**src/rtl/uart_rx.sv**
```systemverilog
// 8N1 UART receiver: 2-FF synchronized rx, mid-bit sampling, valid/ack byte handshake.
// BAUD_DIV matches the transmitter: one bit period is BAUD_DIV+1 clk cycles.
module uart_rx #(
    parameter int unsigned BAUD_DIV = 10416
) (
    input  logic       clk,
    input  logic       rst,
    input  logic       rx,
    input  logic       ack,
    output logic [7:0] data_out,
    output logic       valid,
    output logic       frame_err,
    output logic       overrun,
    output logic       busy
);

    localparam logic [2:0] ST_IDLE      = 3'd0;
    localparam logic [2:0] ST_START     = 3'd1;
    localparam logic [2:0] ST_DATA      = 3'd2;
    localparam logic [2:0] ST_STOP      = 3'd3;
    localparam logic [2:0] ST_WAIT_HIGH = 3'd4;

    localparam logic [15:0] CNT_FULL = 16'(BAUD_DIV);
    localparam logic [15:0] CNT_HALF = 16'(BAUD_DIV / 2);

    logic        rx_meta_q;
    logic        rx_sync_q;
    logic        rx_s;

    logic [2:0]  state_q,     state_d;
    logic [15:0] cnt_q,       cnt_d;
    logic [2:0]  bit_idx_q,   bit_idx_d;
    logic [7:0]  shift_q,     shift_d;
    logic [7:0]  data_out_q,  data_out_d;
    logic        valid_q,     valid_d;
    logic        frame_err_q, frame_err_d;
    logic        overrun_q,   overrun_d;
    logic        busy_q,      busy_d;
    logic        done_s;

    assign rx_s = rx_sync_q;

    // Two-stage synchronizer; resets to the idle-high line level.
    always_ff @(posedge clk or posedge rst) begin
        if (rst) begin
            rx_meta_q <= 1'b1;
            rx_sync_q <= 1'b1;
        end else begin
            rx_meta_q <= rx;
            rx_sync_q <= rx_meta_q;
        end
    end

    // Frame sequencing: baud counter, bit index and shift register.
    always_comb begin
        state_d   = state_q;
        cnt_d     = cnt_q;
        bit_idx_d = bit_idx_q;
        shift_d   = shift_q;
        done_s    = 1'b0;
        case (state_q)
            ST_IDLE: begin
                cnt_d = 16'd0;
                if (!rx_s) begin
                    state_d = ST_START;
                end else begin
                    state_d = ST_IDLE;
                end
            end
            ST_START: begin
                if (cnt_q == CNT_HALF) begin
                    cnt_d     = 16'd0;
                    bit_idx_d = 3'd0;
                    // A start bit that is already gone at mid-bit was only a glitch.
                    if (!rx_s) begin
                        state_d = ST_DATA;
                    end else begin
                        state_d = ST_IDLE;
                    end
                end else begin
                    cnt_d = cnt_q + 16'd1;
                end
            end
            ST_DATA: begin
                if (cnt_q == CNT_FULL) begin
                    cnt_d            = 16'd0;
                    shift_d[bit_idx_q] = rx_s;
                    if (bit_idx_q == 3'd7) begin
                        bit_idx_d = 3'd0;
                        state_d   = ST_STOP;
                    end else begin
                        bit_idx_d = bit_idx_q + 3'd1;
                    end
                end else begin
                    cnt_d = cnt_q + 16'd1;
                end
            end
            ST_STOP: begin
                if (cnt_q == CNT_FULL) begin
                    cnt_d  = 16'd0;
                    done_s = 1'b1;
                    if (rx_s) begin
                        state_d = ST_IDLE;
                    end else begin
                        state_d = ST_WAIT_HIGH;
                    end
                end else begin
                    cnt_d = cnt_q + 16'd1;
                end
            end
            ST_WAIT_HIGH: begin
                cnt_d = 16'd0;
                if (rx_s) begin
                    state_d = ST_IDLE;
                end else begin
                    state_d = ST_WAIT_HIGH;
                end
            end
            default: begin
                state_d   = ST_IDLE;
                cnt_d     = 16'd0;
                bit_idx_d = 3'd0;
            end
        endcase
    end

    // Output handshake: a completion outranks ack; ack only matters while valid.
    always_comb begin
        data_out_d  = data_out_q;
        valid_d     = valid_q;
        frame_err_d = frame_err_q;
        overrun_d   = overrun_q;
        busy_d      = (state_d != ST_IDLE);
        if (done_s) begin
            data_out_d  = shift_q;
            valid_d     = 1'b1;
            frame_err_d = ~rx_s;
            overrun_d   = valid_q & ~ack;
        end else if (ack && valid_q) begin
            valid_d     = 1'b0;
            frame_err_d = 1'b0;
            overrun_d   = 1'b0;
        end else begin
            valid_d     = valid_q;
        end
    end

    // State and output registers.
    always_ff @(posedge clk or posedge rst) begin
        if (rst) begin
            state_q     <= ST_IDLE;
            cnt_q       <= 16'd0;
            bit_idx_q   <= 3'd0;
            shift_q     <= 8'h00;
            data_out_q  <= 8'h00;
            valid_q     <= 1'b0;
            frame_err_q <= 1'b0;
            overrun_q   <= 1'b0;
            busy_q      <= 1'b0;
        end else begin
            state_q     <= state_d;
            cnt_q       <= cnt_d;
            bit_idx_q   <= bit_idx_d;
            shift_q     <= shift_d;
            data_out_q  <= data_out_d;
            valid_q     <= valid_d;
            frame_err_q <= frame_err_d;
            overrun_q   <= overrun_d;
            busy_q      <= busy_d;
        end
    end

    assign data_out  = data_out_q;
    assign valid     = valid_q;
    assign frame_err = frame_err_q;
    assign overrun   = overrun_q;
    assign busy      = busy_q;

endmodule

```
**config.mk**
```make
export PLATFORM = asap7
export DESIGN_NAME = uart_rx
export DESIGN_NICKNAME = d
export VERILOG_FILES = /design/src/rtl/uart_rx.sv
export SDC_FILE = /design/constraint.sdc
export NUM_CORES = 1
export LEC_CHECK = 0
export BUFFER_PORTS_ARGS = -buffer_cell BUFx2_ASAP7_75t_R
export CAP_MARGIN = 20
export CORE_MARGIN = 1
export CORE_UTILIZATION = 55
export CORNER = TC
export CTS_CLUSTER_SIZE = 14
export DETAILED_ROUTE_END_ITERATION = 16
export PLACE_DENSITY_LB_ADDON = 0.12
export SYNTH_ARGS = -nofsm -noshare
export SYNTH_HDL_FRONTEND = slang
export SYNTH_SLANG_ARGS = --single-unit
```
**constraint.sdc**
```tcl
# times in ps, capacitances in fF
create_clock -name clk -period 621 [get_ports clk]
set_clock_uncertainty 10 [all_clocks]
set_input_delay 124.2 -clock clk [delete_from_list [all_inputs] [get_ports clk]]
set_output_delay 124.2 -clock clk [all_outputs]
set_load 1 [all_outputs]
```
==> run metrics, run 1 <==
Ports 16; DRC Markers 0; postcts setup bufs 0; Adder-Cell Fraction of Synth Area 0%; Synth top cells by count DFFASRHQNx1 (44), INVx1 (33), NAND2x1 (23), AND3x1 (19), OR3x1 (19); sequential area share after synthesis roughly half; port buffer count 15; hold buffers post-CTS 0; clock transition at the registers of the reported paths ~39 ps; Clock Tree Buf Depth 2; R2R depth 5; WP data required 650 ps; synth top area cells DFFASRHQNx1 (49%), NAND2x1 (6.0%), AND3x1 (4.9%); Min-Delay Path Class reg -> reg; gp weighted congestion 0.5025; CP Max Fanout 18; via count 2240; Iteration-0 DRC Markers 45; Peak Freq 2798 MHz; Post-CTS Resized 0; TritonCTS clock tree done; CTS root buf BUFx2; Ant. Diodes 0; CP Data Arrival Time 386 ps; first-pass GRT wire length 908 um; first drt pass iteration count 2; WL final 543 um; Sink Count 44; Max Slew Vio Count 0; Main synth FF type DFFASRHQNx1; Final HPWL DP 394.7 um; Area growth, synth to finish 13.76%; largest family of logic cells by synthesized area simple AND/OR/NAND/NOR gates; status completed; Worst-Skew Late Latency 55 ps; XOR/XNOR Fraction of Synth Area 0.9491%; core area approximately 60 um^2; Remaining Overflow, GRT 0; per-cell routed wire length 1.547 um; num rows 28; gr usage total about 7%; crit path kind reg -> reg; CP startpoint kind register; mapped cell area 33.80 um^2; Initial Util 57.49%; static power due to leakage 0.02907 uW; peak supply drop 0.7962 mV; Final period util 57.56%; Gate Count Post-Synth 238; setup_tns 0 ps; Least-Margin Pin Slew 199.2 ps; compound-cell area share of the yosys netlist between 10% and 20%; CTS Buf Count 5; yosys warns 1; Vias/cell roughly 6.4; # setup viols final 0; Mean Syn Cell Area 0.1420 um^2; largest area contributor in the netlist DFFASRHQNx1; Die Area 96.79 um^2; largest net degree at the start of global routing 45; Antenna Nets Post-Route 0; Final Net Count 298; Max Cap Violations 0; RSZ-0062 raised after global routing false; #FFs+latches synth 44; CTS H-tree lvls 2; vias in the first global route 2045; relative slew slack 37.75%; count of final hold-check violations 0; final worst slack approximately 260 ps; Async S/R FF share, synth 100.0%; Worst setup EP type register; Netlist cell types 28; Final Util 65.40%; Yosys top cell area share between 40% and 50%; DP Worst Slack 266.5 ps; Tmin final approximately 360 ps; top-count cell post-synth DFFASRHQNx1; DIE WIDTH 9.838 um; layout cell share with drive strength beyond 1 20.00%; WHS Path Cells 1; DIE HEIGHT about 9.8 um; simple-gate area share of the yosys netlist 31.36%; PD cells 2572 mW/mm^2
-- registers in the layout, summed over array words and instances (netlist names) --
signal     flops
bit_idx_q      3
busy           1
cnt_q         16
data_out       8
frame_err      1
overrun        1
rx_meta_q      1
rx_s           1
shift_q        8
state_q        3
valid          1
-- where the power goes --
group / total (uW) / switching, uW / internal [uW]
clock network: 45.6 / 26.0 / 19.6
registers: 48.9 / 0.269 / 48.6
logic: 4.36 / 3.95 / 0.396
total: 98.9 / 30.2 / 68.7
-- critical path, cell delays in order (launching register included) --
cell,delay (ps)
DFFASRHQNx1,93
NOR2x1,27
AND5x1,47
AND4x1,92
OA21x2,48
OR5x1,23
-- cells in the final DEF, fill, tap and decap left out, types with 2 or more instances in the layout --
master	synthesis	layout
DFFASRHQNx1	44	44
TIEHIx1	1	44
INVx1	33	32
NAND2x1	23	23
BUFx2	6	20
AND3x1	19	19
OR3x1	19	19
AND2x2	11	11
OA21x2	11	11
OR4x1	9	9
AO21x1	8	8
OAI21x1	8	8
OR2x2	7	7
OR5x1	7	7
AND4x1	7	7
AND5x1	5	5
NOR2x1	4	4
AOI21x1	4	4
XOR2x2	2	2
BUFx8	0	2
-- layout make-up --
| class | instances | area, um^2 |
|---|---|---|
| well taps | 56 | 1.633 |
| inverters | 33 | 1.458 |
| clock buffers | 7 | 0.7144 |
| clock inverters | 1 | 0.07290 |
| multi-input cells | 151 | 14.87 |
| tie cells | 44 | 1.925 |
| repair buffers | 15 | 1.094 |
| fillers | 342 | 20.34 |
| flip-flops and latches | 44 | 16.68 |
-- worst paths after layout --
path	from	endpoint	slack, ps
hold reg to reg	rx_meta_q	rx_s	36
min in group asynchronous	rst	cnt_q[15]	96
max in group asynchronous	rst	rx_s	416
setup reg to reg	cnt_q[5]	busy	264
setup / recovery	cnt_q[5]	busy	264
hold / removal	rx_meta_q	rx_s	36
-- through the flow --
step	std cells	power [uW]	instance area [um^2]	hold slack, ps
after floorplan	281	54.30	35.68	36.63
after global placement	343	55.05	37.66	36.99
after detailed placement	343	55.09	37.66	40.30
after CTS	351	99.66	38.45	37.87
after global routing	351	102.3	38.45	38.77
final	351	98.89	38.45	36.33
-- metal layers --
layer | part of all wire, % | vias to the layer above | track usage, % | wire, um
M1 | - | 886 | - | -
M2 | 38 | 1242 | 15.36 | 209
M3 | 53 | 97 | 14.99 | 286
M4 | 6.6 | 15 | 1.748 | 36
M5 | 2.0 | 0 | 2.082 | 11
M6 | 0 | 0 | 0 | 0
M7 | 0 | - | 0 | 0
-- cell families after synthesis --
logic type             after synthesis
XOR/XNOR                             2
flip-flops                          44
AND/OR/NAND/NOR                    113
buffers and inverters               42
AO/OA/AOI/OAI                       36
other                                1
Note: power is estimated with default switching activity, not from simulation.
==> run 2: changes to the inputs <==
--- a/config.mk
+++ b/config.mk
@@ -8,7 +8,7 @@
 export BUFFER_PORTS_ARGS = -buffer_cell BUFx2_ASAP7_75t_R
 export CAP_MARGIN = 20
 export CORE_MARGIN = 1
-export CORE_UTILIZATION = 55
+export CORE_UTILIZATION = 54
 export CORNER = TC
 export CTS_CLUSTER_SIZE = 14
 export DETAILED_ROUTE_END_ITERATION = 16
==> constraint.sdc (replaced) <==
# times in ps, capacitances in fF
create_clock -name clk -period 310 [get_ports clk]
set_clock_uncertainty 10 [all_clocks]
set_input_delay 62 -clock clk [delete_from_list [all_inputs] [get_ports clk]]
set_output_delay 62 -clock clk [all_outputs]
set_load 1 [all_outputs]
==> run metrics, run 2 (synthesis results as in run 1) <==
status finished with violations (was completed); failing checks negative setup slack; Clock Tree Buf Depth 2 (unchanged); Vias/cell 6.391 (was 6.382); DIE WIDTH 9.911 um (was 9.838 um); DP Worst Slack -2.106 ps (was 266.5 ps); CP Data Arrival Time 340 ps (was 386 ps); Ports 16 (unchanged); static power due to leakage 0.03474 uW (was 0.02907 uW); PD cells 4698 mW/mm^2 (was 2572 mW/mm^2); Iteration-0 DRC Markers 52 (was 45); first-pass GRT wire length 976 um (was 908 um); Power Total 192.2 uW (was 98.89 uW); Tmin final 311.3 ps (was 357.4 ps); DRC Markers 0 (unchanged); GR Util M2 15.34% (was 15.36%); hold path start rx (was rx_meta_q); per-cell routed wire length 1.541 um (was 1.547 um); Ant. Diodes 0 (unchanged); Final Net Count 327 (was 298); delay of the slowest critical-path stage 73 ps (was 93 ps); RSZ-0062 raised after global routing true (was false); WL M2 199 um (was 209 um); Max Slew Vio Count 0 (unchanged); sequence of cells on the critical path OR5x1, OR5x1, OR4x1, XOR2x2, AND2x4 (was NOR2x1, AND5x1, AND4x1, OA21x2, OR5x1); Int Pwr 130.2 uW (was 68.68 uW); CTS root buf BUFx2 (unchanged); largest net degree at the start of global routing 24 (was 45); DIE HEIGHT 9.911 um (was 9.838 um); Worst-Skew Late Latency 56 ps (was 55 ps); flop2flop setup slack -1 ps (was 264 ps); CTS H-tree lvls 2 (unchanged); clock transition at the registers of the reported paths 41 ps (was 39 ps); Least-Margin Pin Slew 102.4 ps (was 199.2 ps); M4 usage 1.944% (was 1.748%); WHS Path Cells 2 (was 1); Min-Delay Path Class in -> reg (was reg -> reg); Final period util 100.4% (was 57.56%); first drt pass iteration count 2 (unchanged); Placement Cell Area 39.99 um^2 (was 37.66 um^2); Initial Util 54.75% (was 57.49%); count of final hold-check violations 0 (unchanged); gp weighted congestion 0.5179 (was 0.5025); WL final 587 um (was 543 um); R2R depth 5 (unchanged); WP data required 339 ps (was 650 ps); Remaining Overflow, GRT 0 (unchanged); relative slew slack 68.01% (was 37.75%); CP Max Fanout 4 (was 18); switching share of total power 32.24% (was 30.52%); GR Layer Usage M3 17.77% (was 14.99%); final worst slack -1.339 ps (was 263.6 ps); vias in the first global route 2227 (was 2045); Peak Freq 3212 MHz (was 2798 MHz); Antenna Nets Post-Route 0 (unchanged); most frequent cells in the layout DFFASRHQNx1 (44), TIEHIx1 (44), INVx1 (32) (unchanged); CP top delay family simple AND/OR/NAND/NOR gates (unchanged); core area 61.73 um^2 (was 58.79 um^2); routed wl M4 43 um (was 36 um); peak supply drop 1.756 mV (was 0.7962 mV); CP most frequent cell OR5x1; busiest layer in global routing M3 (was M2); Die Area 98.23 um^2 (was 96.79 um^2); post-layout instance area 40.91 um^2 (was 38.45 um^2); crit path buf inv count 0 (unchanged); crit path kind reg -> reg (unchanged); slowest stage cell, crit path DFFASRHQNx1 (unchanged); reg2reg end cnt_q[15] (was busy); Worst setup EP type register (unchanged); most flop-heavy register cnt_q (unchanged); Final HPWL DP 451.4 um (was 394.7 um); max FFs per register 16 (unchanged); Sink Count 44 (unchanged); reg-to-reg startpoint cnt_q[0] (was cnt_q[5]); TritonCTS clock tree done (unchanged); # setup viols final 1 (was 0); num rows 29 (was 28); Hold Path End rx_meta_q (was rx_s); P_sw 61.96 uW (was 30.18 uW); Comb power frac 4.8% (was 4.4%); CP startpoint kind register (unchanged); via count 2435 (was 2240); Max Cap Violations 0 (unchanged); CTS Buf Count 5 (unchanged); layout cell share with drive strength beyond 1 27.24% (was 20.00%); Seq pwr share 51.0% (was 49.5%); FILL cells 353 (was 342); Area growth, synth to finish 21.05% (was 13.76%); gr usage total 7.674% (was 7.035%); port buffer count 15 (unchanged); M3 wire length 333 um (was 286 um); clock share of power 44.2% (was 46.1%)
## run 2: cell types whose count changed in the layout (fill, tap and decap cells not counted)
cell    change
BUFx8       -2
INVx3       -1
OR5x2       +1
INVx4       +1
BUFx2       +1
OR5x1       -1
BUFx10      +1
BUFx3      +28
## run 2: timing repair
| action | CTS | global route |
|---|---|---|
| gates resized for setup | 1 | 0 |
| setup endpoints to repair | 3 | 5 |
| hold buffers | 1 | 0 |
| hold endpoints to repair | 1 | 0 |
| pin swaps | 1 | 4 |
| setup buffers | 0 | 2 |
## run 2: power by group through the flow
stage	clock (uW)	combinational (uW)	sequential [uW]
5_1_grt	90.5	10.0	97.9
3_3_place_gp	0	8.83	102
4_1_cts	85.8	9.06	98.0
3_5_place_dp	0	8.88	102
2_1_floorplan	0	7.03	102
6_report	85.0	9.22	98.0
## run 2: per-layer routing
metal / vias up / part of all wire, %
M1: 943 / -
M2: 1362 / 34
M3: 115 / 57
M4: 15 / 7.3
M5: 0 / 1.9
M6: 0 / 0
M7: - / 0
## run 2: per-stage QoR
stage / util (%) / std cells / TNS [ps] / hold WS, ps
after floorplan: - / 281 / -16.26 / 36.63
after global placement: 64.79 / 371 / 0 / 36.72
after detailed placement: 64.79 / 371 / -3.651 / 38.81
after CTS: 65.99 / 379 / -0.1640 / 5.451
after global routing: 66.27 / 381 / -9.672 / 2.334
final: 66.27 / 381 / -1.339 / 5.510
## run 2: worst reg2reg max path, stage delays in order (launching register included)
cell and delay, ps:
DFFASRHQNx1 73, OR5x1 63, OR5x1 49, OR4x1 45, XOR2x2 36, AND2x4 18
## run 2: worst max path at each step
stage               startpoint         end  slack (ps)  cells after the start
detailed placement    cnt_q[4]  shift_q[2]          -2                      5
CTS                   cnt_q[0]   cnt_q[15]        -0.2                      5
global route          cnt_q[0]   cnt_q[15]          -7                      5
global placement      cnt_q[4]  shift_q[2]           1                      5
finish                cnt_q[0]   cnt_q[15]          -1                      5
floorplan             cnt_q[0]   cnt_q[15]         -16                      5
## run 2: area by class of cell
| class | count | area, um^2 | share of cell area (%) |
|---|---|---|---|
| clock inverters | 1 | 0.08748 | 0.2138 |
| flip-flops and latches | 44 | 16.68 | 40.77 |
| clock buffers | 6 | 0.5686 | 1.390 |
| well taps | 58 | 1.691 | 4.134 |
| repair buffers | 44 | 3.616 | 8.838 |
| inverters | 33 | 1.458 | 3.564 |
| tie cells | 44 | 1.925 | 4.704 |
| multi-input cells | 151 | 14.89 | 36.39 |
